The PDK used here is ASAP7 with modified .lib files: the timing, capacitance and power values were changed, while the .lef, .gds and wire RC files are unchanged. All results below are for the modified .lib, and differ from what the original PDK gives.

## src/rtl/matrix_data_writer.sv

```systemverilog
// Writes a row-major element stream into RAM as a rows x cols matrix, either
// row-major or transposed, behind a single registered write port.
module matrix_data_writer #(
  parameter int DATA_W = 32,
  parameter int ADDR_W = 11,
  parameter int DIM_W  = 5
) (
  input  logic                     clk,
  input  logic                     rst_n,
  input  logic                     start,
  input  logic                     abort,
  input  logic [ADDR_W-1:0]        base_addr,
  input  logic [DIM_W-1:0]         rows,
  input  logic [DIM_W-1:0]         cols,
  input  logic                     col_major,
  input  logic signed [DATA_W-1:0] in_data,
  input  logic                     in_valid,
  output logic                     in_ready,
  output logic                     ram_wr_en,
  output logic [ADDR_W-1:0]        ram_wr_addr,
  output logic [DATA_W-1:0]        ram_wr_data,
  input  logic                     ram_wr_ready,
  output logic [ADDR_W-1:0]        write_count,
  output logic                     busy,
  output logic                     done,
  output logic                     cfg_err,
  output logic                     overflow_err
);

  typedef enum logic [1:0] {IDLE, WRITE, DONE, ERROR} state_t;
  state_t st, st_nxt;

  logic [ADDR_W-1:0] base_q, total_q, acc_cnt, cm_off, beat_addr;
  logic [DIM_W-1:0]  rows_q, cols_q, r_idx, c_idx;
  logic              cm_q, cfg_ok, can_start, accept, wr_fire, last_wr;

  assign cfg_ok    = (rows != '0) && (cols != '0);
  assign can_start = start && !abort && (st != WRITE);
  assign accept    = in_valid && in_ready;
  assign wr_fire   = ram_wr_en && ram_wr_ready;
  assign last_wr   = (st == WRITE) && wr_fire && ((write_count + 1'b1) == total_q);

  // Row-major offset is just the beat index; transposed uses c*rows + r.
  assign cm_off    = ADDR_W'(c_idx) * ADDR_W'(rows_q) + ADDR_W'(r_idx);
  assign beat_addr = base_q + (cm_q ? cm_off : acc_cnt);

  always_ff @(posedge clk or negedge rst_n)
    if (!rst_n) st <= IDLE;
    else        st <= st_nxt;

  always_comb begin
    st_nxt = st;
    if (abort) st_nxt = IDLE;
    else case (st)
      WRITE:   if (last_wr) st_nxt = DONE;
      default: if (start)   st_nxt = cfg_ok ? WRITE : ERROR;
    endcase
  end

  always_comb begin
    busy     = (st == WRITE);
    done     = (st == DONE);
    in_ready = (st == WRITE) && (acc_cnt < total_q) && (!ram_wr_en || ram_wr_ready);
  end

  always_ff @(posedge clk or negedge rst_n)
    if (!rst_n) begin
      ram_wr_en    <= 1'b0;
      ram_wr_addr  <= '0;
      ram_wr_data  <= '0;
      write_count  <= '0;
      acc_cnt      <= '0;
      cfg_err      <= 1'b0;
      overflow_err <= 1'b0;
      base_q       <= '0;
      total_q      <= '0;
      rows_q       <= '0;
      cols_q       <= '0;
      r_idx        <= '0;
      c_idx        <= '0;
      cm_q         <= 1'b0;
    end else begin
      if (wr_fire) write_count <= write_count + 1'b1;

      // Output register: load on accept, hold until the RAM takes it.
      if (abort)
        ram_wr_en <= 1'b0;
      else if (accept) begin
        ram_wr_en   <= 1'b1;
        ram_wr_addr <= beat_addr;
        ram_wr_data <= in_data;
        acc_cnt     <= acc_cnt + 1'b1;
        if (c_idx == cols_q - 1'b1) begin
          c_idx <= '0;
          r_idx <= r_idx + 1'b1;
        end else
          c_idx <= c_idx + 1'b1;
      end else if (ram_wr_ready)
        ram_wr_en <= 1'b0;

      if (st == DONE && in_valid) overflow_err <= 1'b1;

      if (can_start) begin
        cfg_err <= !cfg_ok;
        if (cfg_ok) begin
          base_q       <= base_addr;
          rows_q       <= rows;
          cols_q       <= cols;
          cm_q         <= col_major;
          total_q      <= ADDR_W'(rows) * ADDR_W'(cols);
          write_count  <= '0;
          acc_cnt      <= '0;
          r_idx        <= '0;
          c_idx        <= '0;
          overflow_err <= 1'b0;
        end
      end
    end

endmodule

```

## config.mk

```make
export PLATFORM = asap7
export DESIGN_NAME = matrix_data_writer
export DESIGN_NICKNAME = d
export VERILOG_FILES = /design/src/rtl/matrix_data_writer.sv
export SDC_FILE = /design/constraint.sdc
export NUM_CORES = 1
export LEC_CHECK = 0
export ABC_AREA = 1
export BC_NLDM_LIB_FILES = /design/modified/asap7sc7p5t_AO_RVT_FF_nldm_211120.lib /design/modified/asap7sc7p5t_INVBUF_RVT_FF_nldm_220122.lib /design/modified/asap7sc7p5t_OA_RVT_FF_nldm_211120.lib /design/modified/asap7sc7p5t_SIMPLE_RVT_FF_nldm_211120.lib /design/modified/asap7sc7p5t_SEQ_RVT_FF_nldm_220123.lib
export BUFFER_PORTS_ARGS = -buffer_cell BUFx2_ASAP7_75t_R
export CAP_MARGIN = 5
export CORE_MARGIN = 1
export CORE_UTILIZATION = 60
export CORNER = BC
export CTS_BUF_LIST = BUFx8_ASAP7_75t_R
export CTS_CLUSTER_SIZE = 30
export DETAILED_ROUTE_END_ITERATION = 8
export PLACE_DENSITY = 0.84
export RECOVER_POWER = 50
export SLEW_MARGIN = 20
export SYNTH_ARGS = -nofsm -noshare
export SYNTH_HDL_FRONTEND = slang
export SYNTH_SLANG_ARGS = --single-unit
```

## constraint.sdc

```tcl
# times in ps, capacitances in fF
create_clock -name clk -period 330 [get_ports clk]
set_input_delay 82.5 -clock clk [delete_from_list [all_inputs] [get_ports clk]]
set_output_delay 82.5 -clock clk [all_outputs]
set_load 2 [all_outputs]
```

## asap7_excerpts/config.mk

```make
# Excerpt of asap7/config.mk
# The design's config.mk overrides what is set with ?=.
export DONT_USE_CELLS          = *x1p*_ASAP7* *xp*_ASAP7*
export DONT_USE_CELLS          += SDF* ICG*
export PLACE_DENSITY ?= 0.60
export MIN_ROUTING_LAYER       ?= M2
export MIN_CLK_ROUTING_LAYER   ?= M4
export MAX_ROUTING_LAYER       ?= M7
```

## asap7_excerpts/tech.lef

```lef
# Excerpt of asap7/lef/asap7_tech_1x_201209.lef
LAYER M1
  TYPE ROUTING ;
  DIRECTION VERTICAL ;
  PITCH 0.036 ;
  WIDTH 0.018 ;
END M1
LAYER M2
  TYPE ROUTING ;
  DIRECTION HORIZONTAL ;
  WIDTH 0.018 ;
  PITCH 0.045 0.036 ;
END M2
LAYER M3
  TYPE ROUTING ;
  DIRECTION VERTICAL ;
  PITCH 0.036 ;
  WIDTH 0.018 ;
END M3
LAYER M4
  TYPE ROUTING ;
  DIRECTION HORIZONTAL ;
  PITCH 0.048 ;
  WIDTH 0.024 ;
END M4
LAYER M5
  TYPE ROUTING ;
  DIRECTION VERTICAL ;
  PITCH 0.048 ;
  WIDTH 0.024 ;
END M5
LAYER M6
  TYPE ROUTING ;
  DIRECTION HORIZONTAL ;
  PITCH 0.064 ;
  WIDTH 0.032 ;
END M6
LAYER M7
  TYPE ROUTING ;
  DIRECTION VERTICAL ;
  PITCH 0.064 ;
  WIDTH 0.032 ;
  TYPE ROUTING ;
  DIRECTION VERTICAL ;
END M7
# Excerpt of asap7/lef/asap7sc7p5t_28_R_1x_220121a.lef
SITE asap7sc7p5t
  CLASS CORE ;
  SIZE 0.054 BY 0.270 ;
END asap7sc7p5t
```

## asap7_excerpts/setRC.tcl

```tcl
# Excerpt of asap7/setRC.tcl
# kohm/um and fF/um, for estimates until the routed wires are extracted.
set_layer_rc -layer M2 -resistance 4.62311E-02 -capacitance 1.84542E-01
set_layer_rc -layer M3 -resistance 3.63251E-02 -capacitance 1.53955E-01
set_layer_rc -layer M4 -resistance 2.03083E-02 -capacitance 1.89434E-01
set_layer_rc -layer M5 -resistance 1.93005E-02 -capacitance 1.71593E-01
set_layer_rc -layer M6 -resistance 1.18619E-02 -capacitance 1.76146E-01
set_layer_rc -layer M7 -resistance 1.25311E-02 -capacitance 1.47030E-01
set_wire_rc -signal -resistance 3.23151E-02 -capacitance 1.73323E-01
set_wire_rc -clock -resistance 5.13971E-02 -capacitance 1.44549E-01
```

## asap7_excerpts/modified/cells.lib

```liberty
/* modified .lib (not the original values) */
/* An excerpt, not the whole library; the values are the modified ones that the flow read. Cells:
   for some kinds of gate, the type with the most instances after synthesis. It also covers part of
   the worst setup path after layout. Delay tables are given for some arcs of that path, cut to the
   rows and columns near its slews and loads. Where several tables fit an arc's edges, the slowest
   sets its delay; tables that set no delay on this path are left out. The other tables are samples,
   cut to their first index points. Units and nominal conditions, the same in each file, are given
   once. Other cells, attributes and tables are omitted. */
/* /design/modified/asap7sc7p5t_AO_RVT_FF_nldm_211120.lib (modified) */
library (asap7sc7p5t_AO_RVT_FF_nldm_211120) {
  delay_model : table_lookup;
  capacitive_load_unit (1,ff);
  leakage_power_unit : "1pW";
  time_unit : "1ps";
  voltage_unit : "1V";
  input_threshold_pct_fall : 50;
  input_threshold_pct_rise : 50;
  nom_voltage : 0.77;
  output_threshold_pct_fall : 50;
  output_threshold_pct_rise : 50;
  slew_lower_threshold_pct_fall : 10;
  slew_lower_threshold_pct_rise : 10;
  slew_upper_threshold_pct_fall : 90;
  slew_upper_threshold_pct_rise : 90;
  lu_table_template (delay_template_7x7_x1) {
    variable_1 : input_net_transition;
    variable_2 : total_output_net_capacitance;
  }
  cell (AO21x1_ASAP7_75t_R) {
    area : 0.08748;
    leakage_power () {
      value : 87.7562;
    }
    pin (Y) {
      direction : output;
      function : "(A1 * A2) + (B)";
    }
    pin (A1) {
      direction : input;
      capacitance : 0.520807;
    }
    pin (A2) {
      direction : input;
      capacitance : 0.532705;
    }
    pin (B) {
      direction : input;
      capacitance : 0.532949;
    }
  }
  cell (AO22x1_ASAP7_75t_R) {
    area : 0.13122;
    pin (Y) {
      direction : output;
      function : "(A1 * A2) + (B1 * B2)";
      timing () {
        related_pin : "B1";
        timing_sense : positive_unate;
        timing_type : combinational;
        when : "(!A1 * A2 * B2)";
        cell_fall (delay_template_7x7_x1) {
          index_1 ("10, 20, 40");
          index_2 ("0.72, 1.44, 2.88");
          values ( \
            "13.5123, 15.167, 17.9696", \
            "15.7241, 17.3627, 20.1265", \
            "19.3656, 21.0582, 23.9102" \
          );
        }
      }
    }
    pin (A1) {
      direction : input;
      capacitance : 0.348702;
    }
    pin (A2) {
      direction : input;
      capacitance : 0.378918;
    }
    pin (B1) {
      direction : input;
      capacitance : 0.369168;
    }
    pin (B2) {
      direction : input;
      capacitance : 0.391548;
    }
  }
}
/* /design/modified/asap7sc7p5t_INVBUF_RVT_FF_nldm_220122.lib (modified) */
library (asap7sc7p5t_INVBUF_RVT_FF_nldm_211120) {
  lu_table_template (delay_template_7x7_x1) {
    variable_1 : input_net_transition;
    variable_2 : total_output_net_capacitance;
  }
  cell (BUFx2_ASAP7_75t_R) {
    area : 0.0729;
    leakage_power () {
      value : 131.338;
    }
    pin (Y) {
      direction : output;
      function : "A";
      timing () {
        related_pin : "A";
        timing_sense : positive_unate;
        timing_type : combinational;
        cell_fall (delay_template_7x7_x1) {
          index_1 ("5, 10");
          index_2 ("5.76, 11.52, 23.04, 46.08, 92.16");
          values ( \
            "21.5573, 29.2629, 44.2021, 73.9324, 133.307", \
            "23.3447, 31.048, 46.0037, 75.7241, 135.098" \
          );
        }
      }
    }
    pin (A) {
      direction : input;
      capacitance : 0.496256;
    }
  }
  cell (INVx1_ASAP7_75t_R) {
    area : 0.04374;
    leakage_power () {
      value : 64.2539;
    }
    pin (Y) {
      direction : output;
      function : "!A";
      timing () {
        related_pin : "A";
        timing_sense : negative_unate;
        timing_type : combinational;
        cell_rise (delay_template_7x7_x1) {
          index_1 ("5, 10");
          index_2 ("0.72, 1.44, 2.88");
          values ( \
            "3.29476, 4.54755, 7.0007", \
            "4.23236, 5.61434, 8.05645" \
          );
        }
      }
    }
    pin (A) {
      direction : input;
      capacitance : 0.55381;
    }
  }
}
/* /design/modified/asap7sc7p5t_OA_RVT_FF_nldm_211120.lib (modified) */
library (asap7sc7p5t_OA_RVT_FF_nldm_211120) {
  lu_table_template (delay_template_7x7_x1) {
    variable_1 : input_net_transition;
    variable_2 : total_output_net_capacitance;
  }
  cell (OA21x2_ASAP7_75t_R) {
    area : 0.10206;
    leakage_power () {
      value : 232.05;
    }
    pin (Y) {
      direction : output;
      function : "(A1 * B) + (A2 * B)";
      timing () {
        related_pin : "A1";
        timing_sense : positive_unate;
        timing_type : combinational;
        cell_rise (delay_template_7x7_x1) {
          index_1 ("5, 10");
          index_2 ("1.44, 2.88");
          values ( \
            "18.6205, 21.6333", \
            "20.3604, 23.3739" \
          );
        }
      }
    }
    pin (A1) {
      direction : input;
      capacitance : 0.463768;
    }
    pin (A2) {
      direction : input;
      capacitance : 0.486368;
    }
    pin (B) {
      direction : input;
      capacitance : 0.477241;
    }
  }
}
/* /design/modified/asap7sc7p5t_SIMPLE_RVT_FF_nldm_211120.lib (modified) */
library (asap7sc7p5t_SIMPLE_RVT_FF_nldm_250407) {
  lu_table_template (delay_template_7x7) {
    variable_1 : input_net_transition;
    variable_2 : total_output_net_capacitance;
  }
  power_lut_template (power_template_7x7) {
    variable_1 : input_transition_time;
    variable_2 : total_output_net_capacitance;
  }
  cell (AND2x2_ASAP7_75t_R) {
    area : 0.08748;
    cell_leakage_power : 97.7868;
    leakage_power () {
      value : 97.7868;
    }
    pin (Y) {
      direction : output;
      function : "(A * B)";
      timing () {
        related_pin : "A";
        timing_sense : positive_unate;
        timing_type : combinational;
        cell_fall (delay_template_7x7) {
          index_1 ("160, 320");
          index_2 ("1.44, 2.88, 5.76");
          values ( \
            "51.0977, 54.4509, 59.6418", \
            "70.1057, 73.9166, 79.6583" \
          );
        }
      }
    }
    pin (A) {
      direction : input;
      capacitance : 0.429801;
    }
    pin (B) {
      direction : input;
      capacitance : 0.438528;
    }
  }
  cell (FAx1_ASAP7_75t_R) {
    area : 0.20412;
    cell_leakage_power : 237.051;
    leakage_power () {
      value : 237.051;
    }
    pin (CON) {
      direction : output;
      function : "(!A * !B) + (!A * !CI) + (!B * !CI)";
      timing () {
        related_pin : "A";
        timing_sense : negative_unate;
        timing_type : combinational;
        cell_rise (delay_template_7x7) {
          index_1 ("5, 10");
          index_2 ("0.72, 1.44");
          values ( \
            "8.9895, 11.4086", \
            "9.85626, 12.2835" \
          );
        }
      }
    }
    pin (SN) {
      direction : output;
      function : "(A * B * !CI) + (A * !B * CI) + (!A * B * CI) + (!A * !B * !CI)";
    }
    pin (A) {
      direction : input;
      capacitance : 1.34856;
    }
    pin (B) {
      direction : input;
      capacitance : 1.47971;
    }
    pin (CI) {
      direction : input;
      capacitance : 1.08985;
    }
  }
  cell (NAND2x1_ASAP7_75t_R) {
    area : 0.08748;
    cell_leakage_power : 96.3901;
    leakage_power () {
      value : 96.3901;
    }
    pin (Y) {
      direction : output;
      function : "(!A) + (!B)";
      timing () {
        related_pin : "A";
        timing_sense : negative_unate;
        timing_type : combinational;
        cell_rise (delay_template_7x7) {
          index_1 ("10, 20");
          index_2 ("0.72, 1.44, 2.88, 5.76");
          values ( \
            "5.82427, 7.07308, 9.50262, 14.2605", \
            "7.62247, 9.10836, 11.6337, 16.4002" \
          );
        }
      }
      internal_power () {
        related_pin : "B";
        rise_power (power_template_7x7) {
          index_1 ("5, 10, 20");
          index_2 ("0.72, 1.44, 2.88");
          values ( \
            "0.204604, 0.223698, 0.241169", \
            "0.186611, 0.203177, 0.222446", \
            "0.18025, 0.19016, 0.203456" \
          );
        }
      }
    }
    pin (A) {
      direction : input;
      capacitance : 0.820025;
    }
    pin (B) {
      direction : input;
      capacitance : 0.821218;
    }
  }
  cell (NOR2x1_ASAP7_75t_R) {
    area : 0.08748;
    cell_leakage_power : 61.4697;
    leakage_power () {
      value : 61.4697;
    }
    pin (Y) {
      direction : output;
      function : "(!A * !B)";
      timing () {
        related_pin : "B";
        timing_sense : negative_unate;
        timing_type : combinational;
        cell_fall (delay_template_7x7) {
          index_1 ("10, 20, 40");
          index_2 ("0.72, 1.44, 2.88");
          values ( \
            "5.53312, 7.07641, 9.81178", \
            "6.87203, 8.91267, 12.176", \
            "8.67064, 11.3232, 15.6058" \
          );
        }
      }
      internal_power () {
        related_pin : "B";
        rise_power (power_template_7x7) {
          index_1 ("5, 10, 20");
          index_2 ("0.72, 1.44");
          values ( \
            "0.442911, 0.453146", \
            "0.43153, 0.440019", \
            "0.429519, 0.433826" \
          );
        }
      }
    }
    pin (A) {
      direction : input;
      capacitance : 0.762608;
    }
    pin (B) {
      direction : input;
      capacitance : 0.772933;
    }
  }
  cell (OR5x1_ASAP7_75t_R) {
    area : 0.11664;
    cell_leakage_power : 59.2918;
    leakage_power () {
      value : 59.2918;
    }
    pin (Y) {
      direction : output;
      function : "(A) + (B) + (C) + (D) + (E)";
      timing () {
        related_pin : "D";
        timing_sense : positive_unate;
        timing_type : combinational;
        cell_fall (delay_template_7x7) {
          index_1 ("20, 40");
          index_2 ("0.72, 1.44");
          values ( \
            "31.25, 34.2041", \
            "33.8447, 36.8257" \
          );
        }
      }
    }
    pin (A) {
      direction : input;
      capacitance : 0.510606;
    }
    pin (B) {
      direction : input;
      capacitance : 0.47023;
    }
    pin (C) {
      direction : input;
      capacitance : 0.468427;
    }
    pin (D) {
      direction : input;
      capacitance : 0.468792;
    }
    pin (E) {
      direction : input;
      capacitance : 0.505484;
    }
  }
  cell (TIEHIx1_ASAP7_75t_R) {
    area : 0.04374;
    cell_leakage_power : 1.06376;
    leakage_power () {
      value : 1.06376;
    }
    pin (H) {
      direction : output;
      function : "1";
    }
  }
  cell (XOR2x2_ASAP7_75t_R) {
    area : 0.16038;
    cell_leakage_power : 260.238;
    leakage_power () {
      value : 260.238;
    }
    pin (Y) {
      direction : output;
      function : "(A * !B) + (!A * B)";
      timing () {
        related_pin : "A";
        timing_sense : non_unate;
        timing_type : combinational;
        cell_rise (delay_template_7x7) {
          index_1 ("5, 10");
          index_2 ("1.44, 2.88, 5.76");
          values ( \
            "16.4296, 18.2684, 21.3985", \
            "17.4733, 19.315, 22.4444" \
          );
        }
      }
    }
    pin (A) {
      direction : input;
      capacitance : 0.707036;
    }
    pin (B) {
      direction : input;
      capacitance : 0.768035;
    }
  }
}
/* /design/modified/asap7sc7p5t_SEQ_RVT_FF_nldm_220123.lib (modified) */
library (asap7sc7p5t_SEQ_RVT_FF_nldm_220123) {
  lu_table_template (delay_template_7x7) {
    variable_1 : input_net_transition;
    variable_2 : total_output_net_capacitance;
  }
  power_lut_template (passive_power_template_7x1) {
    variable_1 : input_transition_time;
  }
  cell (DFFASRHQNx1_ASAP7_75t_R) {
    area : 0.37908;
    leakage_power () {
      value : 282.193;
    }
    pin (QN) {
      direction : output;
      function : "IQN";
      timing () {
        related_pin : "CLK";
        timing_sense : non_unate;
        timing_type : rising_edge;
        cell_rise (delay_template_7x7) {
          index_1 ("5, 10, 20");
          index_2 ("0.72, 1.44");
          values ( \
            "28.4468, 31.1664", \
            "29.6134, 32.3408", \
            "31.6984, 34.4261" \
          );
        }
      }
    }
    pin (CLK) {
      direction : input;
      capacitance : 0.372332;
      internal_power () {
        when : "(!D * !RESETN * !SETN * !QN)";
        rise_power (passive_power_template_7x1) {
          index_1 ("5, 10, 20");
          values ( \
            "0.291015, 0.286804, 0.282726" \
          );
        }
      }
    }
    pin (D) {
      direction : input;
      capacitance : 0.461337;
    }
    pin (RESETN) {
      direction : input;
      capacitance : 0.594153;
    }
    pin (SETN) {
      direction : input;
      capacitance : 0.8617;
    }
    ff (IQN,IQNN) {
      clear : "!SETN";
      clocked_on : "CLK";
      next_state : "!D";
      preset : "!RESETN";
    }
  }
}
```

# results with the modified .lib
The excerpt's cells in the synthesized netlist
{ "synth_cell_usage": {"columns": ["cell", "count", "total_area_um2"], "rows": [
  ["INVx1", 157, 6.867],
  ["NOR2x1", 140, 12.247],
  ["DFFASRHQNx1", 112, 42.457],
  ["NAND2x1", 112, 9.798],
  ["AO21x1", 98, 8.573],
  ["XOR2x2", 55, 8.821],
  ["BUFx2", 30, 2.187],
  ["FAx1", 28, 5.715],
  ["AND2x2", 12, 1.050],
  ["AO22x1", 8, 1.050],
  ["OA21x2", 6, 0.612],
  ["OR5x1", 4, 0.467],
  ["TIEHIx1", 1, 0.044],
  ["other types (23)", 145, 19.975],
  ["all cells", 908, 119.862]
]} }

Worst setup path after layout, arc by arc
With extracted wires. A load is pins plus wire; the timer also models wire resistance, so a delay can differ from the table's value at that load.
{ "layout_path_start": {"kind": "in2reg", "port_arrival_ps": 82.5} }
{ "layout_path_arcs": {"columns": ["cell", "pins", "edges", "wire_delay_in_ps", "input_transition_ps", "fanout", "output_load_fF", "cell_delay_ps", "t_out_ps"], "rows": [
  ["BUFx2", "A -> Y", "fall -> fall", 0.0, 0.1, 7, 7.23, 21.0, 103.6],
  ["OR5x1", "D -> Y", "fall -> fall", 1.3, 25.2, 1, 0.92, 32.7, 137.6],
  ["NAND2x1", "A -> Y", "fall -> rise", 0.1, 11.5, 2, 2.26, 8.6, 146.2],
  ["NOR2x1", "B -> Y", "rise -> fall", 0.6, 12.2, 2, 1.24, 7.0, 153.8],
  ["BUFx2", "A -> Y", "fall -> fall", 0.1, 9.6, 77, 63.20, 63.1, 217.0],
  ["AND2x2", "A -> Y", "fall -> fall", 58.8, 265.1, 2, 1.57, 63.9, 339.7],
  ["AO22x1", "B1 -> Y", "fall -> fall", 0.1, 16.3, 1, 0.51, 14.4, 354.2]
]} }
{ "layout_capture": {"arrival_time_ps": 354.2, "required_time_ps": 372.2, "path_slack_ps": 17.9} }

# results with the modified .lib
==> results.toml <==
[status]
status = "complete, no violations"

[hold_path]
hold_depth = 1
hp-class = "reg2reg"

[sta]
hold_viol_final = 0
max_slew_margin_pct = 7.780
finalSetupTns_ps = 0
worst_pin_slew_ps = 295.1
setup-violations-final = 0
rsz0062_at_grt = "false"
finalMaxSlewViolations = 0
fin_crit_ps = 312.1
fin_crit_sh_pct = 94.57
fin_skew_ps = 3.822
max_freq_mhz = 3204
hold_ws_ps = 28.11

[finish]
antennaDiodeCount = 0
syn_to_final_growth_pct = 13.67
nNetsFinal = 1207
ff_latch_area_um2 = 42.46
multi_input_area_um2 = 66.91
drive_gt1_share_pct = 23.84
nFillCells = 1038

[critical_path]
cp_slowest_cell = "AND2x2"
worstPathCellList = "BUFx2 -> OR5x1 -> NAND2x1 -> NOR2x1 -> BUFx2 -> AND2x2 -> AO22x1"
critPathKind = "in2reg"
crit_top_cell = "BUFx2"
r2r_setup_slack_ps = 23
r2r_start = "c_idx[2]"
endpoint_kind = "flip-flop"
r2r_cells = 24
cp-startpoint = "rows[1]"
required_ps = 372
cp-endpoint = "total_q[0]"
cpPeakStageDelay_ps = 64
start_kind = "input port"
crit_fanout = 77
r2r_end = "ram_wr_addr[10]"
cp.arrival_ps = 354

[route]
initialDrtViolationCount = 153
remaining_drc_errors = 0
wl_m4_um = 206
firstDrtPassIters = 2
wl_per_cell_um = 1.651
wl_m3_um = 1012
vias = 7735
wl_m2_um = 762
routed_wl_um = 2028
ant_nets = 0
viasPerCell = 6.299

[global_routing]
first_global_vias = 7170
grt_start_max_net_pins = 99
grt_pass1_wl_um = 3402
grtUsageTotal_pct = 9.747
grt_overflow_total = 0

[pwr]
power.share.switching_pct = 35.33
power_mw = 1.815
pwr_density_cell_nw_per_um2 = 13320
vdd_drop_max_mv = 4.178
leakage_nw = 104.1
switchingPower_mw = 0.6414
p_clk_share_pct = 17.6
p_int_mw = 1.174
seqPwrFrac_pct = 37.6
combPwrFrac_pct = 44.8

[logic_synthesis]
ys_types = 36
synth_flop_cell = "DFFASRHQNx1"
synthAdderAreaFrac_pct = 5.644
synth_comb_area_leader = "simple AND/OR/NAND/NOR gates"
synth_compound_area_share_pct = 12.18
synth-simple-area-share_pct = 28.09
async_reset_ff_share_pct = 100.0
synth_most_common_cell = "INVx1"
yosysSeqAreaShare_pct = 35.42
postSynthCellCount = 908
ys_warn_count = 1
synth_area_um2 = 119.9
avgSynthCellArea_um2 = 0.1320
ys_top_cells_by_area = "DFFASRHQNx1 35%, NOR2x1 10%, NAND2x1 8.2%"
synth.largest_area_cell = "DFFASRHQNx1"
synth.top_cell.area_share_pct = 35.42
synth_seq_cells = 112
synth_xor_area_share_pct = 10.01
synth_common_cells = "157 x INVx1, 140 x NOR2x1, 112 x DFFASRHQNx1, 112 x NAND2x1, 98 x AO21x1"

[clock_tree]
cts_tree = "built"
h-tree-depth = 3
cts-root-buf = "BUFx8"
clk_latency_ps = 47
ctsResizeCount = 0
cts_num_sinks = 112
clock_path_buffers = 2
post-cts-setup-buffers = 0
clk_pin_slew_ps = 15
cts_buffers = 9
hold_buffers = 0

[floorplanning]
start_util_pct = 60.57
core_area_um2 = 197.9
die_h_um = 16.13
std_cell_rows = 52
dieArea_um2 = 260.3
fp.dieW_um = 16.13
io_pins = 120

[flow_run]
drv_cap = 0

[place]
dp_hpwl_um = 1612
place.gp.congestion = 0.5498
port_buffers = 119
[per-stage QoR]
| stage | area (um2) | worst slack [ps] | utilization (%) | cells |
|---|---|---|---|---|
| after global routing | 136.3 | 10.87 | 68.86 | 1228 |
| final | 136.3 | 17.92 | 68.86 | 1228 |
| after CTS | 136.5 | 24.55 | 68.99 | 1228 |
| after detailed placement | 134.1 | 27.02 | 67.75 | 1212 |
| after floorplan | 124.7 | 43.63 | - | 1019 |
| after global placement | 134.1 | 32.90 | 67.75 | 1212 |
[sequential cells by signal, indices dropped and copies added, names as in the netlist]
register      count
ram_wr_data      32
acc_cnt          11
base_q           11
ram_wr_addr      11
write_count      11
total_q          10
c_idx             5
cols_q            5
r_idx             5
rows_q            5
st                2
cfg_err           1
cm_q              1
overflow_err      1
ram_wr_en         1
[cell type report]
cell class	count	area share, %
Sequential cell	112	31.16
Clock inverter	7	0.6421
Tap cell	104	2.226
Tie cell	112	3.596
Clock buffer	9	1.156
Inverter	164	5.340
Timing Repair Buffer	125	6.774
Multi-Input combinational cell	595	49.11
[critical path, delay by kind of cell]
| kind | cells | cell delay (ps) |
|---|---|---|
| buffers and inverters | 2 | 84 |
| and+or+nand+nor | 4 | 112 |
| AOI/OAI and AO/OA | 1 | 14 |
[cells by family after synthesis]
group                      Yosys count
and+or+nand+nor                    336
buffers and inverters              200
xor gates and xnor gates            74
other                                1
AOI/OAI and AO/OA                  149
adders and majority gates           36
DFF                                112
[power by group through the flow]
stage	clock, mW	combinational (mW)	sequential [mW]
final	0.319	0.814	0.682
after floorplan	0	0.618	0.665
after detailed placement	0	0.815	0.691
after CTS	0.322	0.818	0.682
after global placement	0	0.805	0.688
after global routing	0.334	0.858	0.692
[how the worst min path moves through the flow]
| stage | start | endpoint |
|---|---|---|
| floorplan | overflow_err | overflow_err |
| global placement | overflow_err | overflow_err |
| detailed placement | overflow_err | overflow_err |
| CTS | overflow_err | overflow_err |
| global route | overflow_err | overflow_err |
| finish | overflow_err | overflow_err |
[per-layer routing]
metal	global-route usage, %	share of wire [%]	vias to the layer above
M4	1.830	10	46
M5	2.274	2.3	0
M6	0	0	0
M2	23.70	38	4253
M3	19.84	50	439
M7	0	0	-
M1	-	-	2997
[placed cells by master (no fill, tap or decap), drive strengths merged, types with 13 or more instances in the layout]
master	netlist	layout
INV	164	170
NOR2	146	146
BUF	36	134
NAND2	124	124
DFFASRHQN	112	112
TIEHI	1	112
AO21	101	101
XOR2	61	61
NAND3	33	33
FA	28	28
AOI21	24	24
XNOR2	13	13
(Power assumes the default switching activity.)
